**config.mk**
```make
export PLATFORM = asap7
export DESIGN_NAME = gray_step_monitor
export DESIGN_NICKNAME = d
export VERILOG_FILES = /design/src/rtl/gray_pkg.sv /design/src/rtl/gray_binary.sv /design/src/rtl/gray_step_monitor.sv
export SDC_FILE = /design/constraint.sdc
export NUM_CORES = 1
export LEC_CHECK = 0
export ABC_CLOCK_PERIOD_IN_PS = 760
export BUFFER_PORTS_ARGS = -buffer_cell BUFx2_ASAP7_75t_R
export CAP_MARGIN = 0
export CELL_PAD_IN_SITES_DETAIL_PLACEMENT = 1
export CELL_PAD_IN_SITES_GLOBAL_PLACEMENT = 2
export CORE_ASPECT_RATIO = 0.6
export CORE_MARGIN = 1
export CORE_UTILIZATION = 40
export CORNER = TC
export DETAILED_ROUTE_END_ITERATION = 8
export PLACE_DENSITY = 0.85
export RECOVER_POWER = 100
export SYNTH_ARGS = -nofsm -noshare
export SYNTH_HDL_FRONTEND = slang
export SYNTH_SLANG_ARGS = --single-unit
```
**constraint.sdc**
```tcl
# times in ps, capacitances in fF
create_clock -name clk -period 760 [get_ports clk]
set_clock_uncertainty 5 [all_clocks]
set_input_delay 38 -clock clk [delete_from_list [all_inputs] [get_ports clk]]
set_output_delay 38 -clock clk [all_outputs]
set_load 0.5 [all_outputs]
```
**src/rtl/gray_pkg.sv**
```systemverilog
// Shared definitions for the Gray-code pipeline: default word width and
// the step-monitor state encoding.
package gray_pkg;

  localparam int GRAY_W = 3;

  typedef enum logic [1:0] {
    IDLE  = 2'd0,
    TRACK = 2'd1,
    FAULT = 2'd2
  } state_t;

endpackage : gray_pkg

```
**src/rtl/gray_binary.sv**
```systemverilog
// Purely combinational Gray-to-binary decoder.
// Each binary bit is the XOR of every Gray bit at or above its position.
module gray_binary #(
  parameter int W = 3
) (
  input  logic [W-1:0] g,
  output logic [W-1:0] b
);

  for (genvar i = 0; i < W; i++) begin : g_bit
    assign b[i] = ^g[W-1:i];
  end

endmodule : gray_binary

```
**src/rtl/gray_step_monitor.sv**
```systemverilog
// Decodes a Gray-coded sample stream, classifies each transition as
// up/down/hold/illegal, counts illegal jumps and latches a sticky fault.
module gray_step_monitor
  import gray_pkg::*;
#(
  parameter int W         = GRAY_W,
  parameter int ERR_LIMIT = 4,
  parameter int CNT_W     = 8
) (
  input  logic             clk,
  input  logic             rst_n,
  input  logic             in_valid,
  input  logic [W-1:0]     g_in,
  input  logic             clr,
  output logic             out_valid,
  output logic [W-1:0]     b_out,
  output logic             dir_up,
  output logic             dir_dn,
  output logic             step_err,
  output logic [CNT_W-1:0] err_cnt,
  output logic             fault
);

  localparam int CW = $clog2(ERR_LIMIT + 1);

  state_t           state_q, state_d;
  logic [W-1:0]     b_new, prev_q, prev_inc, prev_dec;
  logic [CW-1:0]    consec_q, consec_d;
  logic [CNT_W-1:0] err_cnt_d;
  logic             accept, tracking, is_up, is_dn, is_hold, track_err;
  logic             out_valid_d, dir_up_d, dir_dn_d, step_err_d;

  gray_binary #(.W(W)) u_decode (
    .g (g_in),
    .b (b_new)
  );

  // clr wins over a simultaneous sample, so the sample is never accepted
  assign accept    = in_valid & ~clr;
  assign tracking  = accept & (state_q == TRACK);
  assign prev_inc  = prev_q + 1'b1;
  assign prev_dec  = prev_q - 1'b1;
  assign is_up     = (b_new == prev_inc);
  assign is_dn     = (b_new == prev_dec);
  assign is_hold   = (b_new == prev_q);
  assign track_err = tracking & ~(is_up | is_dn | is_hold);

  always_ff @(posedge clk or negedge rst_n) begin
    if (!rst_n) state_q <= IDLE;
    else        state_q <= state_d;
  end

  always_comb begin
    state_d = state_q;
    if (clr) begin
      state_d = IDLE;
    end else begin
      unique case (state_q)
        IDLE:    if (in_valid) state_d = TRACK;
        TRACK:   if (track_err && consec_q == CW'(ERR_LIMIT - 1)) state_d = FAULT;
        FAULT:   state_d = FAULT;
        default: state_d = IDLE;
      endcase
    end
  end

  always_comb begin
    out_valid_d = accept;
    dir_up_d    = tracking & is_up;
    dir_dn_d    = tracking & is_dn;
    step_err_d  = track_err;

    consec_d = consec_q;
    if (clr)                           consec_d = '0;
    else if (tracking & (is_up|is_dn)) consec_d = '0;
    else if (track_err)                consec_d = consec_q + 1'b1;

    err_cnt_d = err_cnt;
    if (clr)                                        err_cnt_d = '0;
    else if (track_err && err_cnt != {CNT_W{1'b1}}) err_cnt_d = err_cnt + 1'b1;
  end

  // prev resyncs on every accepted sample, legal or not
  always_ff @(posedge clk or negedge rst_n) begin
    if (!rst_n) begin
      prev_q    <= '0;
      consec_q  <= '0;
      out_valid <= 1'b0;
      b_out     <= '0;
      dir_up    <= 1'b0;
      dir_dn    <= 1'b0;
      step_err  <= 1'b0;
      err_cnt   <= '0;
      fault     <= 1'b0;
    end else begin
      if (accept) begin
        prev_q <= b_new;
        b_out  <= b_new;
      end
      consec_q  <= consec_d;
      out_valid <= out_valid_d;
      dir_up    <= dir_up_d;
      dir_dn    <= dir_dn_d;
      step_err  <= step_err_d;
      err_cnt   <= err_cnt_d;
      fault     <= (state_d == FAULT);
    end
  end

endmodule : gray_step_monitor
```
# --- Yosys cells after proc, flatten, opt, wreduce, memory -nomap -nowiden ---
# Index checks and enable logic that the tools add are counted.
# Widths: inputs -> output; s select.
word_totals:
  register_bits: 21
  latchBits: 0
  mem_bits_rw: 0
  romBits: 0
  in_bits: 7
  output_inout_bits: 16
  elab_cells: 47
  n_memories: 0
op_classes:
  add_sub_neg: 4
  n_mul: 0
  n_div: 0
  n_lt_le_gt_ge: 0
  n_eq_ne: 8
  shift: 0
  mux: 9
  n_bitwise: 10
  n_reduce_logical: 7
op_table:
  columns: ["op", "n"]
  rows:
  - ["$mux 8", 2]
  - ["$eq 3x3->1", 3]
  - ["$mux 3", 3]
  - ["$add 8x1->8 const B", 1]
  - ["$ne 8x8->1 const B", 1]
  - ["$add 3x1->3 const B", 2]
  - ["$and 1x1->1", 6]
  - ["$mux 2", 3]
  - ["$pmux 2 s3", 1]
  - ["$eq 2x2->1 const B", 2]
  - ["$eq 3x2->1 const B", 1]
  - ["$reduce_bool 3->1", 1]
  - ["$reduce_xor 3->1", 1]
  - ["$sub 3x1->3 const B", 1]
  - ["$eq 2x1->1 const B", 1]
  - ["$logic_and 1x1->1", 2]
  - ["$logic_not 2->1", 1]
  - ["$not 1->1", 2]
  - ["$or 1x1->1", 2]
  - ["$reduce_bool 2->1", 1]
  - ["$reduce_xor 2->1", 1]

# --- Depth between registers and ports, before layout ---
# Gate-level depths: netlist (run 1).
depth:
  depth_word: 11
  mapped_depth: 8

# --- Modules after synthesis ---
# From an unflattened synthesis (run 1), not the netlist that was laid out.
unflattened:
  hier_cells: 138
  area_unflattened_um2: 19.260
by_module_without_submodules:
  columns: ["module", "instances", "cells_each", "area_per_inst_um2", "seq_area_each_um2"]
  rows:
  - ["gray_step_monitor", 1, 135, 18.852, 7.582]
  - ["gray_binary", 1, 3, 0.408, 0.000]

# --- Least setup slack after synthesis (run 1) ---
# Ideal clock, no wire load.
synth_timing:
  path_type: "flip-flop to flip-flop"
  from: "register, netlist name b_out[0]"
  to: "register err_cnt[5]"
  setup_ps: 18.7
  t_arrival_ps: 279.2
  required_ps: 736.3
  setup_slack_ps: 457.0
  path_stages_with_launch: 8
  path_buffers: 1
  synth_period_minus_slack_ps: 303.0
  cell_sequence: "DFFASRHQNx1 -> BUFx6f -> XOR2x1 -> NAND3x1 -> AND4x2 -> OA22x2 -> AND5x1 -> AO21x2"
synth_rtl:
  columns: ["element", "line", "rtl"]
  rows:
  - ["end signal, assigned", "gray_step_monitor.sv:105", "err_cnt <= err_cnt_d;"]
  - ["end, declared", "gray_step_monitor.sv:20", "output logic [CNT_W-1:0] err_cnt,"]

==> results.ini, run 1 <==
[die]
io_pins=23
start_util=0.425
die_w_um=11.5
rows=20
die_h_um=7.72
core_um2=51.3
fp.dieArea_um2=89.1

[final_layout]
design_area_um2=24.5
insertedDiodeCount=0
utilization=0.478
fillers=367
multi_input_area_um2=11.8
final_layout_size_suffix_gt1_frac=0.319
finalNetCount=213
syn_to_final_growth_pct=12.4
seqCellArea_um2=7.58

[sta]
setup_viol=0
slew_headroom=0.629
period_share=0.484
rsz0062_at_grt=no
fmax_mhz=2720
setup_slack_ps=392
drv_slew=0
worst_pin_slew_ps=119
finalSetupTns_ps=0
hold_viol_final=0
fin_crit_ps=368

[critical_path]
slowest_stage=DFFASRHQNx1
path_depth=6
rr_worst_depth=6
r2r_slack_ps=392
critPathRequiredTime_ps=782
r2r-start=b_out[1]
r2r-end=err_cnt[6]
crit_buf_inv=0
crit_family=flip-flops
crit_path_max_fanout=16
critPathLaunch=b_out[1]
cpPeakStageDelay_ps=111
crit_end=err_cnt[6]
critPathKind=reg2reg
critPathCaptureType=register
critPathLaunchType=register
path_cells=XOR2x2, OR3x1, OA211x2, AO21x1, AND5x2, AOI221x1
cp.arrival_ps=389

[global_route]
grt_overflow=0
grt_usage=0.0651
grt_max_degree=21
grt_pass1_vias=1579
grt_pass1_wl_um=751

[route]
routed_wl_um=457
wl_per_cell_um=1.87
post_drt_via_cell_ratio=6.84
vias=1670
wl_m2_um=208
m4_length_um=38
drc=0
drtIter0Drc=74
first_pass_iters=2
final_antenna_net_count=0
wl_m3_um=200

[logic_synthesis]
netlist.top_cell.by_area=DFFASRHQNx1
netlist_instances=169
synth.avg_cell_area_um2=0.129
yosysWarnings=1
ys_top_cells_by_area=DFFASRHQNx1 (35%), OA21x2 (6.1%), INVx1 (5.6%)
yosysSeqAreaShare=0.347
synth_seq_cells=20
yosysTopAreaCellShare=0.347
synth_area_um2=21.8
ys_types=35

[cts]
cts_root_buf=BUFx2
hold_buffers=1
cts_tree=built
clkTransAtPathRegs_ps=33
clk_latency_ps=46
post_cts_resized=0
cts_made_buffers=3
cts_sinks=20
clk_path_buf_depth=2
cts_post_setup_buffers_inserted=0
h-tree-depth=1

[placed_design]
portBuffers=22
routabilityCongestion=0.557
place_area_um2=24.3
pre_cts_ws_ps=417
dp.final_hpwl_um=350

[status]
status=finished, final reports clean

[job]
maxCapViolCount=0

[power_and_ir_drop]
power_density_nw_per_um2=2360
p_leak_nw=17.6
vdd_drop_max_mv=0.917

[worst_hold_path]
min_path_type=in2async

## cells by family (layout without fill, tap and decap cells)
| kind of cell | Yosys count | after routing | share of synthesized area |
|---|---|---|---|
| AOI/OAI and AO/OA | 39 | 39 | 0.202 |
| xor gates and xnor gates | 6 | 6 | 0.0448 |
| buffers and inverters | 39 | 55 | 0.112 |
| DFF | 20 | 20 | 0.347 |
| other | 1 | 20 | 0.00200 |
| and+or+nand+nor | 64 | 64 | 0.293 |
## synth_stat cells, drive strengths merged
master,instances
AND2,2
AND3,13
AND4,6
AND5,5
AO21,12
AOI21,3
AOI221,1
BUF,10
DFFASRHQN,20
INV,29
NAND2,7
NAND3,1
NOR2,7
NOR3,1
OA21,13
OA211,6
OA22,1
OA31,2
OAI22,1
OR2,3
OR3,10
OR4,6
OR5,3
TIEHI,1
XNOR2,2
XOR2,4
## flip-flops by register name, summed over array words and instances, names as in the netlist
register	flops
out_valid	1
dir_dn	1
consec_q	3
step_err	1
err_cnt	8
dir_up	1
state_q	1
b_out	3
fault	1
## power by group
part | leakage, nW | switching, mW | internal (mW)
Combinational | 14.5 | 0.0122 | 0.00932
Clock | 0.205 | 0.00888 | 0.00414
Sequential | 2.97 | 0.00299 | 0.0204
Total | 17.6 | 0.0241 | 0.0338
## cells in the final DEF (no fill, tap or decap), drive strengths merged
master and n:
TIEHI 20, OR3 10, DFFASRHQN 20, AND3 13
OR5 3, BUF 26, XOR2 4, AOI21 3
AO21 12, AND4 6, OA211 6, OA21 13
NAND3 1, XNOR2 2, OA22 1, INV 29
OR4 6, AND5 5, NOR2 7, OAI22 1
AOI221 1, OA31 2, NAND2 7, OR2 3
NOR3 1, AND2 2
## metal layers
| metal | vias up | GRT usage | part of all wire |
|---|---|---|---|
| M2 | 926 | 0.168 | 0.46 |
| M7 | - | 0 | 0 |
| M1 | 640 | - | - |
| M6 | 0 | 0 | 0 |
| M4 | 14 | 0.0205 | 0.083 |
| M5 | 0 | 0.0108 | 0.022 |
| M3 | 90 | 0.119 | 0.44 |
## how the worst min path moves through the flow
stage	to	slack [ps]	cells past startpoint
floorplan	b_out[0]	12	0
global placement	err_cnt[5]	48	1
detailed placement	err_cnt[5]	49	1
CTS	err_cnt[5]	8	2
global route	err_cnt[5]	8	2
finish	err_cnt[5]	8	2
## final cells by class
type                       instances  area share
tap                               40      0.0475
timing repair buffer              23      0.0683
inverter                          29      0.0517
clock buffer                       3     0.00891
tie                               20      0.0357
multi-input combinational        109       0.479
sequential                        20       0.309
## through the flow
step	power [mW]	cells	hold WS, ps
finish	0.0579	244	7.55
global route	0.0606	244	8.24
CTS	0.0585	244	8.02
detailed placement	0.0457	240	48.9
global placement	0.0451	240	48.5
floorplan	0.0438	188	11.8
Power figures use the tool's default switching activity.
==> run 2: changes to the inputs <==
--- a/config.mk
+++ b/config.mk
@@ -5,17 +5,17 @@
 export SDC_FILE = /design/constraint.sdc
 export NUM_CORES = 1
 export LEC_CHECK = 0
-export ABC_CLOCK_PERIOD_IN_PS = 760
+export ABC_CLOCK_PERIOD_IN_PS = 340
 export BUFFER_PORTS_ARGS = -buffer_cell BUFx2_ASAP7_75t_R
 export CAP_MARGIN = 0
 export CELL_PAD_IN_SITES_DETAIL_PLACEMENT = 1
 export CELL_PAD_IN_SITES_GLOBAL_PLACEMENT = 2
 export CORE_ASPECT_RATIO = 0.6
 export CORE_MARGIN = 1
-export CORE_UTILIZATION = 40
+export CORE_UTILIZATION = 38
 export CORNER = TC
 export DETAILED_ROUTE_END_ITERATION = 8
-export PLACE_DENSITY = 0.85
+export PLACE_DENSITY = 0.82
 export RECOVER_POWER = 100
 export SYNTH_ARGS = -nofsm -noshare
 export SYNTH_HDL_FRONTEND = slang
==> constraint.sdc (replaced) <==
# times in ps, capacitances in fF
create_clock -name clk -period 340 [get_ports clk]
set_clock_uncertainty 5 [all_clocks]
set_input_delay 17 -clock clk [delete_from_list [all_inputs] [get_ports clk]]
set_output_delay 17 -clock clk [all_outputs]
set_load 0.5 [all_outputs]
==> run 2 against run 1 <==
- critical path depth rose by 1
- critical path type unchanged
- largest cell class unchanged
- count of clock-buffer cells in the layout did not move
- die area rose by 4.1%
- final cell count rose by 4.9%
- combinational power rose to 2.6 times the previous value
- power rose by 140%
- wire length rose by 7.0%
- sequential power rose by 110%
- register-to-register slack got worse by 380 ps
- first-iteration DRC count fell by 36%
==> results.ini, run 2 (synthesized netlist as in run 1, its figures left out) <==
[global_route]
grt_overflow=0  ; unchanged
grt_pass1_vias=1639  ; +3.8%
grt_pass1_wl_um=788  ; +4.9%
grt_usage=0.0663  ; +0.00117
grt_max_degree=21  ; unchanged

[cts]
cts_made_buffers=3  ; unchanged
clk_path_buf_depth=2  ; unchanged
h-tree-depth=1  ; unchanged
cts_sinks=20  ; unchanged
clkTransAtPathRegs_ps=36  ; +3 ps
cts_root_buf=BUFx2
cts_tree=built
clk_latency_ps=48  ; +2 ps
post_cts_resized=0  ; unchanged

[sta]
period_share=0.956  ; +0.473
worst_pin_slew_ps=89.9  ; -28.9 ps
setup_viol=0  ; unchanged
finalSetupTns_ps=0  ; unchanged
slew_headroom=0.719  ; +0.0903
drv_slew=0  ; unchanged
hold_viol_final=0  ; unchanged
fin_crit_ps=325  ; -42.4 ps
setup_slack_ps=14.8  ; -378 ps
fmax_mhz=3080  ; +13%
rsz0062_at_grt=no

[power_and_ir_drop]
power_density_nw_per_um2=5420  ; +130%
vdd_drop_max_mv=2.02  ; +120%
p_leak_nw=18.4  ; +4.5%
power_uw=137  ; +140%

[critical_path]
crit_family=simple AND/OR/NAND/NOR gates
slowest_stage=DFFASRHQNx1
path_cells=BUFx2, AND3x1, NAND2x1, AND4x1, OA22x2, AND5x1, AO21x2
critPathRequiredTime_ps=369  ; -413 ps
critPathCaptureType=register
crit_path_max_fanout=15  ; -1
cp.arrival_ps=354  ; -35 ps
critPathLaunchType=register
crit_buf_inv=1  ; +1
critPathKind=reg2reg
cpPeakStageDelay_ps=70  ; -41 ps

[route]
drc=0  ; unchanged
final_antenna_net_count=0  ; unchanged
wl_m2_um=221  ; +6.3%
routed_wl_um=489  ; +7.0%
first_pass_iters=2  ; unchanged
wl_per_cell_um=1.91  ; +2.0%
wl_m3_um=214  ; +7.0%
m4_length_um=43  ; +13%
drtIter0Drc=47  ; -36%
post_drt_via_cell_ratio=6.80  ; -0.58%
vias=1742  ; +4.3%

[final_layout]
largest_register_ffs=8  ; unchanged
top_register=err_cnt
layout_commonest_cell=BUFx2
fillers=394  ; +7.4%
insertedDiodeCount=0  ; unchanged
finalNetCount=222  ; +4.2%
design_area_um2=25.3  ; +3.3%
final_layout_size_suffix_gt1_frac=0.350  ; +0.0318
syn_to_final_growth_pct=16.1
reg.largest.list=err_cnt: 8 flops, b_out: 3 flops, consec_q: 3 flops
most-common-layout-cells=BUFx2 (34), INVx1 (29), DFFASRHQNx1 (20), TIEHIx1 (20), OA21x2 (13)

[worst_hold_path]
min_path_type=in2reg

[placed_design]
place_area_um2=24.8  ; +2.0%
routabilityCongestion=0.530  ; -4.7%
portBuffers=22  ; unchanged
pre_cts_ws_ps=27.2  ; -390 ps
dp.final_hpwl_um=378  ; +8.1%

[die]
core_um2=55.1  ; +7.4%
die_h_um=7.87  ; +1.9%
die_w_um=11.8  ; +2.1%
start_util=0.396  ; -0.0292
fp.dieArea_um2=92.7  ; +4.1%
io_pins=23  ; unchanged
rows=21  ; +5.0%

[status]
status=finished, final reports clean

[job]
maxCapViolCount=0  ; unchanged

-- run 2: cell count changes in the layout (fill, tap and decap cells not counted), sizes merged --
| cell | change |
|---|---|
| BUF | +9 |
| INV | +1 |
-- run 2: layout make-up --
cell class	count	area, um^2	share of cell area
tap	42	1.22	0.0483
clock buffer	3	0.219	0.00863
timing repair buffer	32	2.35	0.0926
tie	20	0.875	0.0345
multi-input combinational	109	11.8	0.464
sequential	20	7.58	0.299
inverter	29	1.27	0.0501
clock inverter	1	0.0729	0.00288
-- run 2: final timing paths --
check                                 from    endpoint  slack [ps]  depth (start not counted)
worst max-delay path              b_out[1]  err_cnt[4]          15                          7
worst min-delay path                   clr  err_cnt[2]          11                          4
worst max register to register    b_out[1]  err_cnt[4]          15                          7
worst min register to register  err_cnt[6]  err_cnt[6]          66                          1
max in group asynchronous            rst_n    b_out[2]         288                          4
min in group asynchronous            rst_n    step_err          15                          4
-- run 2: worst register-to-register path: cells and delay by family, from the launching register on --
kind | cells | stage delay [ps]
buffers and inverters | 1 | 44
AOI/OAI and AO/OA | 2 | 59
DFF | 1 | 70
and+or+nand+nor | 4 | 134
-- run 2: metrics by stage --
| stage | hold WS (ps) | utilization | instances |
|---|---|---|---|
| after global routing | 9.57 | 0.460 | 256 |
| after detailed placement | 29.0 | 0.450 | 247 |
| after floorplan | -9.16 | - | 188 |
| final | 11.4 | 0.460 | 256 |
| after global placement | 28.3 | 0.450 | 247 |
| after CTS | 2.95 | 0.462 | 256 |
-- run 2: repair_timing --
item	4_1_cts	5_1_grt
setup endpoints to repair	0	0
hold endpoints to repair	26	0
setup buffers	0	0
hold buffers	5	0
-- run 2: metal layers --
layer / share of wire / up-vias / global-route usage
M7: 0 / - / 0
M1: - / 660 / -
M4: 0.088 / 13 / 0.0215
M6: 0 / 0 / 0
M5: 0.018 / 0 / 0.0105
M3: 0.44 / 92 / 0.121
M2: 0.45 / 977 / 0.172
-- run 2: report_power, final --
part / internal (mW) / switching [mW]
Combinational: 0.0231 / 0.0333
Sequential: 0.0454 / 0.00242
Clock: 0.0104 / 0.0228
Total: 0.0789 / 0.0585
==> run 3: changes to the inputs <==
--- a/config.mk
+++ b/config.mk
@@ -5,6 +5,7 @@
 export SDC_FILE = /design/constraint.sdc
 export NUM_CORES = 1
 export LEC_CHECK = 0
+export ABC_AREA = 1
 export ABC_CLOCK_PERIOD_IN_PS = 340
 export BUFFER_PORTS_ARGS = -buffer_cell BUFx2_ASAP7_75t_R
 export CAP_MARGIN = 0
@@ -12,10 +13,10 @@
 export CELL_PAD_IN_SITES_GLOBAL_PLACEMENT = 2
 export CORE_ASPECT_RATIO = 0.6
 export CORE_MARGIN = 1
-export CORE_UTILIZATION = 38
+export CORE_UTILIZATION = 37
 export CORNER = TC
 export DETAILED_ROUTE_END_ITERATION = 8
-export PLACE_DENSITY = 0.82
+export PLACE_DENSITY = 0.8
 export RECOVER_POWER = 100
 export SYNTH_ARGS = -nofsm -noshare
 export SYNTH_HDL_FRONTEND = slang
==> run 3 against run 2 <==
- synthesized cell count decreased by 13%
- setup slack better by 2.8 ps
- global-route usage shrank 1.1 points
- clock power is 26% higher
- area after synthesis is 9.4% lower
- cell area shrank 4.8%
- power rose by 13%
- critical path depth grew 3
- sequential share of layout area up 1.5 points
- sequential cell count stayed put
- sequential power up 12%
- first-iteration DRC count decreased by 47%
- critical path type unchanged
- largest cell class unchanged
- largest power group unchanged
==> results.ini, run 3 <==
[cts]
clk_latency_ps=48  ; about the same
clkTransAtPathRegs_ps=37  ; about the same
clk_path_buf_depth=2  ; unchanged
hold_buffers=6  ; +1
cts_made_buffers=3  ; unchanged
cts_sinks=20  ; unchanged
cts_post_setup_buffers_inserted=0  ; unchanged
cts_root_buf=BUFx2
h-tree-depth=1  ; unchanged
cts_tree=built
post_cts_resized=0  ; unchanged

[critical_path]
critPathRequiredTime_ps=370  ; about the same
critPathCaptureType=register
path_common_cell=NOR2x1
crit_path_max_fanout=6  ; -9
rr_worst_depth=10  ; +3
path_cells=BUFx2, INVx5, NAND2x1, XOR2x2, NOR2x1, OAI21x1, NAND2x2, OAI21x1, NOR2x1, NOR2x1
cpPeakStageDelay_ps=76  ; +6 ps
slowest_stage=DFFASRHQNx1
critPathKind=reg2reg
critPathLaunchType=register
cp.arrival_ps=352  ; -2 ps

[power_and_ir_drop]
p_clk_frac=0.268  ; +0.026
p_leak_nw=16.2  ; -12%
power.net_switching_uw=61.3  ; +4.8%
p_int_uw=94.4  ; +20%
p_seq_frac=0.344  ; -0.004
combinationalPowerShare=0.389  ; -0.021
power.share.switching=0.393  ; -0.0322
vdd_drop_max_mv=2.02  ; about the same
power_density_nw_per_um2=6460  ; +19%

[logic_synthesis]
synth_area_um2=19.8  ; -9.4%
synth.avg_cell_area_um2=0.134  ; +4.1%
synth_comb_area_leader=simple AND/OR/NAND/NOR gates
yosysSeqAreaShare=0.383  ; +0.0361
synth_compound_area_frac=0.156  ; -0.0454
ys_top_cells_by_area=DFFASRHQNx1 (38%), XOR2x2 (8.1%), NOR2x1 (7.1%)
yosys.area_share.adder=0  ; unchanged
yosysWarnings=1  ; unchanged
ys_types=23  ; -34%
netlist.top_cell.by_area=DFFASRHQNx1
synthTopCellsByCount=INVx1 (24), DFFASRHQNx1 (20), NOR2x1 (16)
netlist_instances=147  ; -13%
synth_xor_area_frac=0.0811  ; +0.0364
synth_most_common_cell=INVx1
synth-simple-area-share=0.287  ; -0.00571
synth-async-reset-ratio=1.00  ; unchanged
synth_seq_cells=20  ; unchanged
synthFlopType=DFFASRHQNx1
yosysTopAreaCellShare=0.383  ; +0.0361

[sta]
period_share=0.948  ; -0.00819
setup_viol=0  ; unchanged
fmax_mhz=3100  ; +0.86%
timing.hold.ws_ps=0.933  ; -10.4 ps
hold_viol_final=0  ; unchanged
finalSetupTns_ps=0  ; unchanged
slew_headroom=0.663  ; -0.0561
drv_slew=0  ; unchanged
worst_pin_slew_ps=108  ; +18.0 ps
rsz0062_at_grt=no
fin_crit_ps=322  ; -2.78 ps

[route]
post_drt_via_cell_ratio=5.65  ; -17%
final_antenna_net_count=0  ; unchanged
first_pass_iters=2  ; unchanged
drtIter0Drc=25  ; -47%
drc=0  ; unchanged
routed_wl_um=367  ; -25%
wl_per_cell_um=1.53  ; -20%
vias=1356  ; -22%

[placed_design]
dp.final_hpwl_um=296  ; -22%
routabilityCongestion=0.532  ; +0.38%
portBuffers=22  ; unchanged

[die]
rows=20  ; -4.8%
die_w_um=11.4  ; -3.0%
io_pins=23  ; unchanged
core_um2=50.7  ; -7.9%
start_util=0.390  ; -0.00638
die_h_um=7.66  ; -2.6%
fp.dieArea_um2=87.6  ; -5.5%

[final_layout]
largest_register_ffs=8  ; unchanged
final_layout_size_suffix_gt1_frac=0.300  ; -0.0505
reg.largest.list=err_cnt: 8 flops, b_out: 3 flops, consec_q: 3 flops
top_register=err_cnt
syn_to_final_growth_pct=22.0
layout_commonest_cell=BUFx2
insertedDiodeCount=0  ; unchanged
finalNetCount=208  ; -6.3%
most-common-layout-cells=BUFx2 (33), INVx1 (29), DFFASRHQNx1 (20), TIEHIx1 (20), NOR2x1 (16)
fillers=355  ; -9.9%

[global_route]
grt_overflow=0  ; unchanged
grt_max_degree=21  ; unchanged
grt_pass1_vias=1336  ; -18%
grt_usage=0.0555  ; -0.0108
grt_pass1_wl_um=639  ; -19%

[worst_hold_path]
min_path_type=in2reg
min_delay_path_depth=3  ; -1

[status]
status=finished, final reports clean

[job]
maxCapViolCount=0  ; unchanged

[run 3: changes by cell type in the layout (fill, tap and decap cells not counted), sizes merged, moves of 9 or more]
cell,before,now
OA21,13,2
NAND2,7,17
OAI21,0,12
AO21,12,3
NOR2,7,17
[run 3: power groups by stage]
| stage | logic, mW | clock network (mW) | registers (mW) |
|---|---|---|---|
| finish | 0.0605 | 0.0417 | 0.0535 |
| global route | 0.0641 | 0.0447 | 0.0538 |
| CTS | 0.0616 | 0.0427 | 0.0538 |
| detailed placement | 0.0603 | 0 | 0.0554 |
| global placement | 0.0594 | 0 | 0.0552 |
| floorplan | 0.0496 | 0 | 0.0549 |
[run 3: critical path, delay by kind of cell (launching register included)]
kind,cells,cell delay [ps]
buffers and inverters,2,51
flip-flops,1,76
AO/OA/AOI/OAI,2,63
AND/OR/NAND/NOR,5,75
XOR/XNOR,1,36
[run 3: kinds of logic (layout without fill, tap and decap cells)]
logic type / after synthesis / in the layout
compound gates: 27 / 27
xor+xnor: 10 / 10
other cells: 1 / 20
simple gates: 57 / 57
flops: 20 / 20
buf+inv: 32 / 66
[run 3: path summary, 6_finish.rpt]
path                             from  slack [ps]          to
min reg2reg                err_cnt[2]          49  err_cnt[2]
min                           g_in[2]         0.9    b_out[2]
min in group asynchronous       rst_n          13  err_cnt[4]
max reg2reg                  b_out[0]          18  err_cnt[3]
max in group asynchronous       rst_n         289    step_err
max                          b_out[0]          18  err_cnt[3]
[run 3: layout make-up]
type / count / area (um^2) / share of cell area
multi-input cells: 94 / 10.4 / 0.430
flip-flops and latches: 20 / 7.58 / 0.314
repair buffers: 32 / 2.36 / 0.0979
inverters: 30 / 1.37 / 0.0568
well taps: 40 / 1.17 / 0.0484
tie cells: 20 / 0.875 / 0.0363
clock buffers: 4 / 0.394 / 0.0163
[run 3: metal layers]
| metal | part of all wire | global-route usage | wire length [um] |
|---|---|---|---|
| M2 | 0.45 | 0.137 | 166 |
| M3 | 0.45 | 0.0999 | 164 |
| M4 | 0.068 | 0.0229 | 25 |
| M5 | 0.030 | 0.0128 | 11 |
| M6 | 0 | 0 | 0 |
| M7 | 0 | 0 | 0 |
[run 3: per-stage QoR]
| stage | utilization | cell area, um^2 | setup WS (ps) | instances | power, mW |
|---|---|---|---|---|---|
| 2_1_floorplan | - | 20.6 | 28.2 | 166 | 0.104 |
| 3_3_place_gp | 0.462 | 23.4 | 32.1 | 230 | 0.115 |
| 3_5_place_dp | 0.462 | 23.4 | 23.8 | 230 | 0.116 |
| 4_1_cts | 0.478 | 24.3 | 21.5 | 240 | 0.158 |
| 5_1_grt | 0.475 | 24.1 | 6.61 | 240 | 0.163 |
| 6_report | 0.475 | 24.1 | 17.6 | 240 | 0.156 |
